===== config.mk =====
export PLATFORM = ihp-sg13g2
export DESIGN_NAME = reg_bank
export DESIGN_NICKNAME = d
export VERILOG_FILES = /design/src/rtl/reg_bank_pkg.sv /design/src/rtl/reg_bank_rd_port.sv /design/src/rtl/reg_bank.sv
export SDC_FILE = /design/constraint.sdc
export NUM_CORES = 1
export LEC_CHECK = 0
export ABC_AREA = 1
export BUFFER_PORTS_ARGS = -buffer_cell sg13g2_buf_4
export CAP_MARGIN = 20
export CORE_ASPECT_RATIO = 1.5
export CORE_MARGIN = 20
export CORE_UTILIZATION = 41
export DETAILED_ROUTE_END_ITERATION = 8
export GPL_TIMING_DRIVEN = 0
export SLEW_MARGIN = 20
export SYNTH_ARGS = -nofsm -noshare
export SYNTH_HDL_FRONTEND = slang
export SYNTH_SLANG_ARGS = --single-unit

===== constraint.sdc =====
create_clock -name clk -period 2.7 [get_ports clk]
set_input_delay 0.405 -clock clk [delete_from_list [all_inputs] [get_ports clk]]
set_output_delay 0.405 -clock clk [all_outputs]
set_load 0.01 [all_outputs]

===== src/rtl/reg_bank_pkg.sv =====
// rtl/reg_bank_pkg.sv - shared FSM state type and byte-merge helper for reg_bank
package reg_bank_pkg;

   typedef enum logic {
      IDLE,
      CLEAR
   } state_t;

   // One byte lane of a masked write: the new byte where enabled, the old byte otherwise.
   function automatic logic [7:0] merge_byte(input logic [7:0] old_b,
                                             input logic [7:0] new_b,
                                             input logic       en);
      return en ? new_b : old_b;
   endfunction

endpackage


===== src/rtl/reg_bank_rd_port.sv =====
// rtl/reg_bank_rd_port.sv - one registered read port; REG_BANK_BYPASS_EN adds write-to-read forwarding
module reg_bank_rd_port #(
   parameter int WIDTH = 16,
   parameter int DEPTH = 32,
   parameter int AW    = $clog2(DEPTH)
) (
   input  logic                        clk,
   input  logic                        reset,
   input  logic                        i_en,
   input  logic [AW-1:0]               i_addr,
   input  logic [DEPTH-1:0][WIDTH-1:0] i_mem,
   input  logic                        i_w_acc,
   input  logic [AW-1:0]               i_w_addr,
   input  logic [WIDTH-1:0]            i_w_value,
   input  logic [WIDTH/8-1:0]          i_w_be,
   output logic [WIDTH-1:0]            o_value,
   output logic                        o_valid
);
   import reg_bank_pkg::*;

   localparam logic [AW:0] LP_DEPTH = (AW+1)'(DEPTH);

   logic             w_in_range;
   logic [WIDTH-1:0] w_stored;
   logic [WIDTH-1:0] w_data;

   // Addresses past the last register read as zero rather than aliasing.
   assign w_in_range = ({1'b0, i_addr} < LP_DEPTH);
   assign w_stored   = w_in_range ? i_mem[i_addr] : '0;

`ifdef REG_BANK_BYPASS_EN
   logic             w_hit;
   logic [WIDTH-1:0] w_merged;

   // An accepted write to the same address this cycle is forwarded with its byte mask applied.
   assign w_hit = i_w_acc && (i_w_addr == i_addr);
   for (genvar b = 0; b < WIDTH/8; b++) begin : g_merge
      assign w_merged[8*b +: 8] = merge_byte(w_stored[8*b +: 8], i_w_value[8*b +: 8], i_w_be[b]);
   end
   assign w_data = w_hit ? w_merged : w_stored;
`else
   logic w_unused;

   // Without forwarding a colliding read returns the pre-write contents.
   assign w_unused = ^{i_w_acc, i_w_addr, i_w_value, i_w_be};
   assign w_data   = w_stored;
`endif

   // Output register: valid for one cycle per request, data held between requests.
   always_ff @(posedge clk) begin
      if (reset) begin
         o_value <= '0;
         o_valid <= 1'b0;
      end else begin
         o_valid <= i_en;
         if (i_en) begin
            o_value <= w_data;
         end
      end
   end

endmodule


===== src/rtl/reg_bank.sv =====
// rtl/reg_bank.sv - multi-port register bank with ID register, byte writes and bulk clear (option: REG_BANK_BYPASS_EN)
module reg_bank #(
   parameter int               WIDTH    = 16,
   parameter int               DEPTH    = 32,
   parameter int               NRD      = 2,
   parameter logic [WIDTH-1:0] ID_VALUE = 'hb00,
   localparam int              AW       = $clog2(DEPTH)
) (
   input  logic                          clk,
   input  logic                          reset,
   input  logic                          i_w_en,
   input  logic [AW-1:0]                 i_w_addr,
   input  logic [WIDTH-1:0]              i_w_value,
   input  logic [WIDTH/8-1:0]            i_w_be,
   input  logic [NRD-1:0]                i_r_en,
   input  logic [NRD-1:0][AW-1:0]        i_r_addr,
   output logic [NRD-1:0][WIDTH-1:0]     o_r_value,
   output logic [NRD-1:0]                o_r_valid,
   input  logic                          i_clr,
   output logic                          o_busy,
   output logic                          o_w_err
);
   import reg_bank_pkg::*;

   localparam logic [AW:0]   LP_DEPTH = (AW+1)'(DEPTH);
   localparam logic [AW-1:0] LP_LAST  = AW'(DEPTH-1);

   state_t                      r_state;
   state_t                      w_next_state;
   logic [AW-1:0]               r_clr_addr;
   logic [WIDTH-1:0]            r_mem [DEPTH];
   logic [DEPTH-1:0][WIDTH-1:0] w_mem;
   logic [WIDTH-1:0]            w_merged;
   logic                        w_acc;
   logic                        w_rej;
   logic                        r_w_err;

   // Writes are refused while clearing, on the cycle that starts a clear, to the ID register and past the end.
   assign w_acc = i_w_en && (r_state == IDLE) && !i_clr
                  && (i_w_addr != '0) && ({1'b0, i_w_addr} < LP_DEPTH);
   assign w_rej = i_w_en && !w_acc;

   for (genvar b = 0; b < WIDTH/8; b++) begin : g_wmerge
      assign w_merged[8*b +: 8] = merge_byte(r_mem[i_w_addr][8*b +: 8], i_w_value[8*b +: 8], i_w_be[b]);
   end

   // Read-side view: register 0 is the constant ID, the rest come from storage.
   for (genvar i = 0; i < DEPTH; i++) begin : g_view
      if (i == 0) begin : g_id
         assign w_mem[i] = ID_VALUE;
      end else begin : g_reg
         assign w_mem[i] = r_mem[i];
      end
   end

   // State register and clear address; the address is preloaded to 1 while idle.
   always_ff @(posedge clk) begin
      if (reset) begin
         r_state    <= IDLE;
         r_clr_addr <= AW'(1);
      end else begin
         r_state    <= w_next_state;
         r_clr_addr <= (r_state == IDLE) ? AW'(1) : r_clr_addr + AW'(1);
      end
   end

   // Next-state: start on i_clr, stay until the last register has been zeroed.
   always_comb begin
      w_next_state = r_state;
      case (r_state)
         IDLE:    if (i_clr) w_next_state = CLEAR;
         CLEAR:   if (r_clr_addr == LP_LAST) w_next_state = IDLE;
         default: w_next_state = IDLE;
      endcase
   end

   // Storage: masked writes in IDLE, one register zeroed per cycle in CLEAR.
   always_ff @(posedge clk) begin
      if (reset) begin
         for (int i = 0; i < DEPTH; i++) begin
            r_mem[i] <= '0;
         end
      end else if (w_acc) begin
         r_mem[i_w_addr] <= w_merged;
      end else if (r_state == CLEAR) begin
         r_mem[r_clr_addr] <= '0;
      end
   end

   // Rejected-write flag, a one-cycle pulse after the offending request.
   always_ff @(posedge clk) begin
      if (reset) begin
         r_w_err <= 1'b0;
      end else begin
         r_w_err <= w_rej;
      end
   end

   assign o_w_err = r_w_err;
   assign o_busy  = (r_state == CLEAR);

   for (genvar p = 0; p < NRD; p++) begin : g_rd
      reg_bank_rd_port #(
         .WIDTH (WIDTH),
         .DEPTH (DEPTH),
         .AW    (AW)
      ) u_rd_port (
         .clk       (clk),
         .reset     (reset),
         .i_en      (i_r_en[p]),
         .i_addr    (i_r_addr[p]),
         .i_mem     (w_mem),
         .i_w_acc   (w_acc),
         .i_w_addr  (i_w_addr),
         .i_w_value (i_w_value),
         .i_w_be    (i_w_be),
         .o_value   (o_r_value[p]),
         .o_valid   (o_r_valid[p])
      );
   end

endmodule


===== ihp-sg13g2_excerpts/config.mk =====
# Excerpt of ihp-sg13g2/config.mk
# A value set with ?= is a default, which the design's own settings replace.
export DONT_USE_CELLS += \
sg13g2_lgcp_1 \
sg13g2_sighold \
sg13g2_slgcp_1 \
sg13g2_dfrbp_2
export MIN_ROUTING_LAYER    ?= Metal2
export MAX_ROUTING_LAYER    ?= Metal5

===== ihp-sg13g2_excerpts/tech.lef =====
# Excerpt of ihp-sg13g2/lef/sg13g2_tech.lef
LAYER Metal1
  TYPE ROUTING ;
  DIRECTION HORIZONTAL ;
  PITCH 0.42 ;
  WIDTH 0.16 ;
END Metal1
LAYER Metal2
  TYPE ROUTING ;
  DIRECTION VERTICAL ;
  PITCH 0.48 ;
  WIDTH 0.20 ;
END Metal2
LAYER Metal3
  TYPE ROUTING ;
  DIRECTION HORIZONTAL ;
  PITCH 0.42 ;
  WIDTH 0.20 ;
END Metal3
LAYER Metal4
  TYPE ROUTING ;
  DIRECTION VERTICAL ;
  PITCH 0.48 ;
  WIDTH 0.20 ;
END Metal4
LAYER Metal5
  TYPE ROUTING ;
  DIRECTION HORIZONTAL ;
  PITCH 0.42 ;
  WIDTH 0.20 ;
END Metal5
# Excerpt of ihp-sg13g2/lef/sg13g2_stdcell.lef
SITE CoreSite
  CLASS CORE ;
  SIZE 0.48 BY 3.78 ;
END CoreSite

===== ihp-sg13g2_excerpts/setRC.tcl =====
# Excerpt of ihp-sg13g2/setRC.tcl
# kohm/um and pF/um, for estimates until the routed wires are extracted.
set_layer_rc -layer Metal2 -resistance 2.53519E-03 -capacitance 1.69121E-04
set_layer_rc -layer Metal3 -resistance 1.54329E-03 -capacitance 1.82832E-04
set_layer_rc -layer Metal4 -resistance 6.31424E-04 -capacitance 1.66454E-04
set_layer_rc -layer Metal5 -resistance 6.84051E-04 -capacitance 8.57431E-05
set_wire_rc -signal -resistance 2.07259E-03 -capacitance 1.73072E-04
set_wire_rc -clock -resistance 2.48603E-03 -capacitance 1.44812E-04

===== ihp-sg13g2_excerpts/cells.lib =====
/* Parts of the Liberty data used for synthesis and timing (excerpt, values as in the source). It
   holds, for a selection of cell families, the type with the most instances after synthesis. It
   also covers part of the worst setup path after synthesis. Delay tables are given for some arcs of
   that path, cut to the rows and columns near its slews and loads. The other tables are samples,
   cut to their first index points. Everything else is left out. */
/* ihp-sg13g2/lib/sg13g2_stdcell_typ_1p20V_25C.lib */
library (sg13g2_stdcell_typ_1p20V_25C) {
  delay_model : table_lookup;
  capacitive_load_unit (1,pf);
  leakage_power_unit : "1pW";
  time_unit : "1ns";
  voltage_unit : "1V";
  nom_temperature : 25;
  nom_voltage : 1.2;
  operating_conditions (sg13g2_stdcell_typ_1p20V_25C) {
    process : 1;
    temperature : 25;
    voltage : 1.2;
  }
  power_lut_template (POWER_7x7ds1) {
    variable_1 : input_transition_time;
    variable_2 : total_output_net_capacitance;
  }
  lu_table_template (TIMING_DELAY_7x7ds1) {
    variable_1 : input_net_transition;
    variable_2 : total_output_net_capacitance;
  }
  power_lut_template (passive_POWER_7x1ds1) {
    variable_1 : input_transition_time;
  }
  cell (sg13g2_a21oi_1) {
    area : 9.072;
    cell_leakage_power : 114.477;
    pin (Y) {
      direction : "output";
      function : "!((A1*A2)+B1)";
      max_capacitance : 0.3;
    }
    pin (A1) {
      direction : "input";
      capacitance : 0.00301392;
    }
    pin (A2) {
      direction : "input";
      capacitance : 0.00304949;
    }
    pin (B1) {
      direction : "input";
      capacitance : 0.00287829;
    }
  }
  cell (sg13g2_buf_8) {
    area : 23.5872;
    pin (X) {
      direction : "output";
      function : "A";
      max_capacitance : 2.4;
      timing () {
        related_pin : "A";
        timing_sense : positive_unate;
        timing_type : combinational;
        cell_fall (TIMING_DELAY_7x7ds1) {
          index_1 ("0.0186, 0.0966, 0.174");
          index_2 ("0.001, 0.1872");
          values ( \
            "0.0630408, 0.128584", \
            "0.100198, 0.166951", \
            "0.124937, 0.193854" \
          );
        }
      }
    }
    pin (A) {
      direction : "input";
      capacitance : 0.00856578;
    }
  }
  cell (sg13g2_dfrbpq_1) {
    area : 48.9888;
    cell_leakage_power : 510.516;
    pin (Q) {
      direction : "output";
      function : "IQ";
      max_capacitance : 0.3;
    }
    pin (CLK) {
      direction : "input";
      capacitance : 0.00276968;
      internal_power () {
        rise_power (passive_POWER_7x1ds1) {
          index_1 ("0.0186, 0.0966");
          values ( \
            "0.0110468, 0.0106605" \
          );
        }
      }
    }
    pin (D) {
      direction : "input";
      capacitance : 0.00141962;
    }
    pin (RESET_B) {
      direction : "input";
      capacitance : 0.00508666;
    }
    ff (IQ,IQN) {
      clear : "RESET_B'";
      clocked_on : "CLK";
      next_state : "D";
    }
  }
  cell (sg13g2_inv_16) {
    area : 34.4736;
    pin (Y) {
      direction : "output";
      function : "!(A)";
      max_capacitance : 4.8;
      timing () {
        related_pin : "A";
        timing_sense : negative_unate;
        timing_type : combinational;
        cell_rise (TIMING_DELAY_7x7ds1) {
          index_1 ("0.0186, 0.0966");
          index_2 ("0.001, 0.3744");
          values ( \
            "0.0190126, 0.0883984", \
            "0.0333817, 0.130561" \
          );
        }
      }
    }
    pin (A) {
      direction : "input";
      capacitance : 0.0435406;
    }
  }
  cell (sg13g2_nand2_1) {
    area : 7.2576;
    cell_leakage_power : 81.2456;
    pin (Y) {
      direction : "output";
      function : "!(A*B)";
      max_capacitance : 0.3;
      internal_power () {
        related_pin : "B";
        rise_power (POWER_7x7ds1) {
          index_1 ("0.0186, 0.0966");
          index_2 ("0.001, 0.0234");
          values ( \
            "0.00191815, 0.00206323", \
            "0.00176814, 0.00192937" \
          );
        }
      }
    }
    pin (A) {
      direction : "input";
      capacitance : 0.00288593;
    }
    pin (B) {
      direction : "input";
      capacitance : 0.00297812;
    }
  }
  cell (sg13g2_nand2_2) {
    area : 10.8864;
    pin (Y) {
      direction : "output";
      function : "!(A*B)";
      max_capacitance : 0.6;
      timing () {
        related_pin : "B";
        timing_sense : negative_unate;
        timing_type : combinational;
        cell_fall (TIMING_DELAY_7x7ds1) {
          index_1 ("0.174, 0.3294");
          index_2 ("0.001, 0.0468");
          values ( \
            "0.0707263, 0.201703", \
            "0.0874377, 0.253501" \
          );
        }
      }
    }
    pin (A) {
      direction : "input";
      capacitance : 0.00559162;
    }
    pin (B) {
      direction : "input";
      capacitance : 0.00571313;
    }
  }
  cell (sg13g2_nor2_2) {
    area : 10.8864;
    pin (Y) {
      direction : "output";
      function : "!(A+B)";
      max_capacitance : 0.3;
      timing () {
        related_pin : "A";
        timing_sense : negative_unate;
        timing_type : combinational;
        cell_rise (TIMING_DELAY_7x7ds1) {
          index_1 ("0.0186, 0.0966");
          index_2 ("0.001, 0.0234, 0.039");
          values ( \
            "0.0393946, 0.106203, 0.15156", \
            "0.0627281, 0.136898, 0.183051" \
          );
        }
      }
    }
    pin (A) {
      direction : "input";
      capacitance : 0.00580332;
    }
    pin (B) {
      direction : "input";
      capacitance : 0.00560432;
    }
  }
  cell (sg13g2_o21ai_1) {
    area : 9.072;
    cell_leakage_power : 126.64;
    pin (Y) {
      direction : "output";
      function : "!((A1+A2)*B1)";
      max_capacitance : 0.3;
      timing () {
        related_pin : "A2";
        timing_sense : negative_unate;
        timing_type : combinational;
        cell_rise (TIMING_DELAY_7x7ds1) {
          index_1 ("0.0186, 0.0966, 0.174");
          index_2 ("0.001, 0.0234, 0.039");
          values ( \
            "0.0584838, 0.216364, 0.323736", \
            "0.0878974, 0.251992, 0.359716", \
            "0.108542, 0.286795, 0.394957" \
          );
        }
      }
    }
    pin (A1) {
      direction : "input";
      capacitance : 0.00337155;
    }
    pin (A2) {
      direction : "input";
      capacitance : 0.0033406;
    }
    pin (B1) {
      direction : "input";
      capacitance : 0.00320963;
    }
  }
}

Word-level counts from Yosys, hierarchy flattened
Memories as Yosys holds them, arrays and structs flattened.
Index checks and enable logic that the tools add are counted.
{"block": "op_classes", "add_sub_neg": 1, "order_cmp": 2, "eq_ne": 3, "muxes": 24, "n_bitwise": 1, "reduce_logical": 12}
{"cell": "$bmux 16 s5", "count": 2}
{"cell": "$mux 16", "count": 4}
{"cell": "$reduce_or 16->1", "count": 2}
{"cell": "$mux 8", "count": 2}
{"cell": "$lt 5x6->1 const B", "count": 2}
{"cell": "$mux 1", "count": 11}
{"cell": "$mux 5", "count": 2}
{"cell": "$add 5x1->5 const B", "count": 1}
{"cell": "$eq 5x5->1 const B", "count": 1}
{"cell": "$reduce_bool 5->1", "count": 1}
{"cell": "$logic_and 1x1->1", "count": 4}
{"cell": "$mux 2", "count": 2}
{"cell": "$reduce_and 2->1", "count": 2}
{"cell": "$logic_not 1->1", "count": 2}
{"cell": "$ne 1x1->1 const B", "count": 2}
{"cell": "$pmux 1 s2", "count": 1}
{"cell": "$reduce_or 2->1", "count": 1}
{"cell": "$not 1->1", "count": 1}
{"block": "word_totals", "reg_bits": 41, "ram_bits": 512, "in_bits": 39, "out_inout_bits": 36, "word_cells": 51, "memories": 1}
{"name": "r_mem", "words": 32, "word_bits": 16, "rd": 31, "rd_ports_with_merged_regs": 0, "write_ports": 32, "line": "reg_bank.sv:31", "source": "logic [WIDTH-1:0] r_mem [DEPTH];"}

Depth between registers and ports, before layout
{"block": "depth", "word_depth": 11, "depth_mapped": 17, "ltp_nobuf": 13}

Cells and area by module
A second synthesis with hierarchy kept.
{"block": "unflattened", "cells_unflattened": 5163, "hier_area_um2": 70614.6}
{"mod": "reg_bank", "instances": 1, "cells_per_inst": 2491, "area_per_inst_um2": 43097.4, "seq_area_each_um2": 24641.4}
{"mod": "reg_bank_rd_port", "instances": 2, "cells_per_inst": 1336, "area_per_inst_um2": 13758.6, "seq_area_each_um2": 832.8}

Worst setup path after synthesis
No wires, ideal clock.
{"block": "synth_timing", "kind": "input port to flip-flop", "from": "input port reset", "to": "memory r_mem[5][11]", "setup_time_ns": 0.117, "arrival_time_ns": 1.413, "required_time_ns": 2.583, "slack_ns": 1.169, "stages": 14, "path_cell_list": "buf_8 -> inv_8 -> nand2_2 -> buf_8 -> buf_16 -> o21ai_1 -> nand2_2 -> buf_8 -> nor2_2 -> nand2_2 -> buf_8 -> inv_16 -> nand2_2 -> nand2_2"}
{"element": "start, declared", "line": "reg_bank.sv:10", "source": "input logic reset,"}
{"element": "end, declared", "line": "reg_bank.sv:31"}

Worst setup path after layout
{"block": "layout_timing", "from": "input port i_r_addr[7] in the netlist's numbering", "to": "register g_rd[1].u_rd_port.o_value[12]"}
{"block": "layout_via", "elab_chain_cells": 2}
{"element": "start, declared", "line": "reg_bank.sv:16", "source": "input logic [NRD-1:0][AW-1:0] i_r_addr,"}
{"element": "$bmux 16 s5", "line": "reg_bank_rd_port.sv:29", "source": "assign w_stored = w_in_range ? i_mem[i_addr] : '0;"}
{"element": "$mux 16 (implied by the code)", "line": "reg_bank_rd_port.sv:29"}
{"element": "end signal, assigned", "line": "reg_bank_rd_port.sv:57", "source": "o_value <= w_data;"}
{"element": "end, declared", "line": "reg_bank_rd_port.sv:16", "source": "output logic [WIDTH-1:0] o_value,"}
No other way between the ends. The select of a mux whose other input is x is not followed.
A chain may end at the register's enable or synchronous reset.

Cells and area after synthesis, for the excerpt's cell types
{"cell": "nand2_1", "count": 1253, "area_um2": 9093.8}
{"cell": "dfrbpq_1", "count": 537, "area_um2": 26307.0}
{"cell": "nand2_2", "count": 443, "area_um2": 4822.7}
{"cell": "a21oi_1", "count": 320, "area_um2": 2903.0}
{"cell": "o21ai_1", "count": 265, "area_um2": 2404.1}
{"cell": "buf_8", "count": 72, "area_um2": 1698.3}
{"cell": "nor2_2", "count": 33, "area_um2": 359.3}
{"cell": "inv_16", "count": 18, "area_um2": 620.5}
{"cell": "other types (23)", "count": 1818, "area_um2": 15991.5}
{"cell": "all cells", "count": 4759, "area_um2": 64200.1}

Cell delays on the worst setup path before layout
No wires, ideal clock.
{"block": "synth_path_start", "kind": "input port to flip-flop", "input_arrival_ns": 0.4050}
{"cell": "buf_8", "pins": "A -> X", "edges": "fall -> fall", "in_slew_ns": 0.0000, "fanout": 4, "load_cap_pF": 0.0312, "cell_delay_ns": 0.0648}
{"cell": "inv_8", "pins": "A -> Y", "edges": "fall -> rise", "in_slew_ns": 0.0266, "fanout": 2, "load_cap_pF": 0.0084, "cell_delay_ns": 0.0206}
{"cell": "nand2_2", "pins": "A -> Y", "edges": "rise -> fall", "in_slew_ns": 0.0137, "fanout": 1, "load_cap_pF": 0.0084, "cell_delay_ns": 0.0426}
{"cell": "buf_8", "pins": "A -> X", "edges": "fall -> fall", "in_slew_ns": 0.0439, "fanout": 6, "load_cap_pF": 0.0449, "cell_delay_ns": 0.0906}
{"cell": "buf_16", "pins": "A -> X", "edges": "fall -> fall", "in_slew_ns": 0.0330, "fanout": 10, "load_cap_pF": 0.0415, "cell_delay_ns": 0.0772}
{"cell": "o21ai_1", "pins": "A2 -> Y", "edges": "fall -> rise", "in_slew_ns": 0.0242, "fanout": 3, "load_cap_pF": 0.0177, "cell_delay_ns": 0.1785}
{"cell": "nand2_2", "pins": "B -> Y", "edges": "rise -> fall", "in_slew_ns": 0.2075, "fanout": 1, "load_cap_pF": 0.0084, "cell_delay_ns": 0.0968}
{"cell": "buf_8", "pins": "A -> X", "edges": "fall -> fall", "in_slew_ns": 0.0587, "fanout": 8, "load_cap_pF": 0.0464, "cell_delay_ns": 0.0983}
{"cell": "nor2_2", "pins": "A -> Y", "edges": "fall -> rise", "in_slew_ns": 0.0340, "fanout": 2, "load_cap_pF": 0.0114, "cell_delay_ns": 0.0756}
{"cell": "nand2_2", "pins": "A -> Y", "edges": "rise -> fall", "in_slew_ns": 0.0741, "fanout": 1, "load_cap_pF": 0.0084, "cell_delay_ns": 0.0613}
{"cell": "buf_8", "pins": "A -> X", "edges": "fall -> fall", "in_slew_ns": 0.0470, "fanout": 9, "load_cap_pF": 0.0655, "cell_delay_ns": 0.0994}
{"cell": "inv_16", "pins": "A -> Y", "edges": "fall -> rise", "in_slew_ns": 0.0405, "fanout": 8, "load_cap_pF": 0.0455, "cell_delay_ns": 0.0322}
{"cell": "nand2_2", "pins": "A -> Y", "edges": "rise -> fall", "in_slew_ns": 0.0244, "fanout": 1, "load_cap_pF": 0.0055, "cell_delay_ns": 0.0393}
{"cell": "nand2_2", "pins": "B -> Y", "edges": "fall -> rise", "in_slew_ns": 0.0383, "fanout": 1, "load_cap_pF": 0.0014, "cell_delay_ns": 0.0313}
{"block": "synth_capture", "arrival_time_ns": 1.4134, "required_time_ns": 2.5826, "slack_ns": 1.1691}

==> results.txt <==
- Result of the run: complete, but fails checks
- Failing checks: DRC, fanout limit, setup timing
- In this run the cell area measured after placement is 0.0717 mm².
* Drt first pass iters: 9
- The max-slew violation count is 0.
* Max-fanout violation count: 1
- Most used flip-flop cell after synthesis: dfrbpq_1
- Setup violations remaining at the end of the flow were counted as 16.
- Cell count after placement: 5732
- Achievable frequency: 333 MHz
* Post-detailed-route wirelength per cell: 48.8 µm
- The largest total area in the synthesized netlist belongs to dfrbpq_1.
* Crit Path Max Fanout: 8
* Post-route cell area: 0.0762 mm²
* Hold WS: 0.162 ns
* Clock tree from TritonCTS: built
- Initial standard-cell utilization of the core: 41.5%
- Final instance count without filler cells: 5831
- Count of final hold-check violations: 0
* Wire length after detailed routing: 284 mm
- During tapcell insertion the tool placed 0 well taps.
- Total power: 21.8 mW
* Category of the worst setup path launch point: input pin
- Number of levels the H-tree was split into: 4
* Maximum number of pins on one net before global-route repair: 17
- Wire length of the first global-routing pass: 369 mm
- Area Overhead vs Synth: 18.6%
- Distinct cell type count after synthesis: 31
- The core region is 0.155 mm².
- In this run the tightest slew margin relative to its limit is 72.8%.
* Total power density per cell area: 286 mW/mm²
* Cells after Synth: 4759
- Summed over all nets, wire length on Metal3 after detailed routing comes to 98.8 mm.
- CTS saw 537 sinks.
* Critical Path AT: 3.21 ns
- Number of design-rule violations left by the first detailed-router iteration: 6931
- The longest clock path from root to sink contains 3 buffers.
- Endpoint of the most critical register-to-register path: r_mem[13][2]
- For the pin with the worst max-slew slack, the measured transition is 0.681 ns.
* Rows: 127
- After global routing the overflow that remains totals 0.
- Clock network latency to the later pin of the worst-skew pair: 0.41 ns
* Post-CTS setup buffers: 0
- The worst hold path was traced through 3 stages.
* Synth Cell Area: 0.0642 mm²
* Internal reg-to-reg setup slack: 0.38 ns
- Final total negative setup slack: -1.66 ns
* Startpoint of the most critical register-to-register path: o_busy
- IR Drop Worst-Case VDD: 12.8 mV
- After legalization and detailed placement, the total HPWL measured 232 mm.
- Via count of the first global-routing pass: 36.4k
- Most common library cells after synthesis: nand2_1 (1253), nand3_1 (834), dfrbpq_1 (537)
- The congestion estimate from routability-driven global placement came to 0.736.
- Global routing used 18.9% of the available tracks across all layers.
- Detailed routing placed a total of 69.2 mm of wire on Metal4.
- Max-cap violations in this run came to 0.
* Portion of the post-synthesis area used by sequential elements: 41.0%
- Each instance of the synthesized netlist takes up on average 13.5 µm².
* Input/output buffers: 62
- The worst path uses 111% of the clock period.
* Proportion of layout cells with a drive suffix above 1: 17.0%
- Max layer used: Metal5
- Total number of nets in the final design: 5858
* Total via count after detailed routing: 42.4k
- Critical path required time: 2.91 ns
* Remaining number of nets flagged by the antenna check after routing: 0
* Minimum clock period: 3.00 ns
- Hold worst-path end: o_w_err
- For this design the top-level I/O count stands at 75.
- Horizontal die dimension: 363 µm
- Via/cell ratio: 7.28
- After synthesis, the largest area contributor takes up 41.0% of total cell area.
- The multi-input combinational cells in the finished layout cover a total of 0.0306 mm².
- Counting the fill cells in the layout gives 9393.
- Post-route Metal2 wirelength: 104 mm
- Kind of critical path: input pin to flop
- Area of all sequential standard cells: 0.0263 mm²
- Clock-pin slew was measured on the worst setup and hold paths at 0.02 ns.
- The most common cell in the synthesized netlist is nand2_1.
* Post-layout utilization of the core: 49.2%
- Floorplan die height: 525 µm
* Flip-flop and latch count after synthesis: 537
- For the final database, setup skew stands at 0.0704 ns.
- After detailed routing, the number of remaining DRC violations is 20.
* Unrepaired setup endpoints after global routing: no
* Post-Place Setup Slack: -0.508 ns
- The initial antenna violation count was 1.
- In this run, post-CTS hold repair placed 0 buffers.
- Measured in cells, the most critical reg-to-reg path has a length of 13.
* Hold path startpoint: i_w_en
- Final worst slack: -0.300 ns
- The die covers 0.190 mm².
* Largest cells by area after synthesis: dfrbpq_1 (41%), nand2_1 (14%), nand3_1 (12%), nand2_2 (7.5%), a21oi_1 (4.5%)
- Leakage power total: 5300 nW
* Worst min-delay path class: input pin to flop
- The cell sitting at the root of the clock tree is a buf_16.
- For this run, the number of Yosys warnings is 1.
- Total CTS buffers: 85
* CP endpoint kind: flop
- Diode count: 0
[what timing repair did]
action                                  4_1_cts  5_1_grt
resized for setup                             2        4
endpoints found under the setup margin        5       38
pin swaps                                     0        0
[cell families after synthesis]
logic type,Yosys count,synth area share (%)
and+or+nand+nor,2939,38.9
buffers and inverters,673,11.4
AOI/OAI and AO/OA,606,8.65
DFF,537,41.0
muxes,3,0.0848
other,1,0.0113
[final cells by class]
class                      instances  area share [%]
multi-input combinational       3548            40.1
sequential                       537            34.5
buffer                           413            6.27
clock buffer                      98            5.84
tie                              537            5.12
timing repair buffer             437            4.77
inverter                         260            3.33
clock inverter                     1         0.00715
[power by group]
| group | total, mW | internal, mW | switching [mW] |
|---|---|---|---|
| registers | 11.1 | 11.0 | 0.104 |
| logic | 2.71 | 0.644 | 2.07 |
| clock network | 7.96 | 5.27 | 2.69 |
| total | 21.8 | 16.9 | 4.86 |
[sequential cells by signal, summed over array words and instances (netlist names)]
| name | count |
|---|---|
| g_rd.u_rd_port.o_valid | 2 |
| g_rd.u_rd_port.o_value | 32 |
| o_busy | 1 |
| r_mem | 496 |
| r_clr_addr | 5 |
| o_w_err | 1 |
[layout by cell type, fill, tap and decap left out, drive strengths merged]
master / instances
o21ai: 265
a21o: 1
nand4: 4
or2: 1
a22oi: 16
nand3b: 9
inv: 261
nand2: 1696
nor3: 37
nand3: 834
mux2: 3
nor2: 212
tiehi: 537
nand2b: 113
buf: 948
dfrbpq: 537
and2: 2
a21oi: 324
nor2b: 31
[how the worst max path moves through the flow]
stage	from	endpoint	cells after the start
after floorplan	reset	r_mem[5][11]	14
after global placement	i_r_addr[7]	g_rd[1].u_rd_port.o_value[12]	11
after detailed placement	i_r_addr[2]	g_rd[0].u_rd_port.o_value[14]	15
after CTS	i_r_addr[7]	g_rd[1].u_rd_port.o_value[12]	14
after global routing	i_r_addr[7]	g_rd[1].u_rd_port.o_value[12]	14
final	i_r_addr[7]	g_rd[1].u_rd_port.o_value[12]	14
[worst max-delay path, stage by stage]
cell     delay, ns
buf_2         0.12
buf_8         0.10
buf_4         0.10
buf_1         0.20
buf_4         0.19
buf_1         0.38
buf_2         0.29
buf_1         0.43
o21ai_1       0.16
nand3_1       0.07
nand3_1       0.22
nand2_1       0.20
nand2_1       0.19
a21oi_1       0.09
[metal layers]
metal | global-route usage, % | vias up
Metal4 | 11.6 | 1495
Metal3 | 24.7 | 4545
Metal5 | 0.892 | -
Metal1 | - | 17400
Metal2 | 41.1 | 18900
Power figures use the tool's default switching activity.
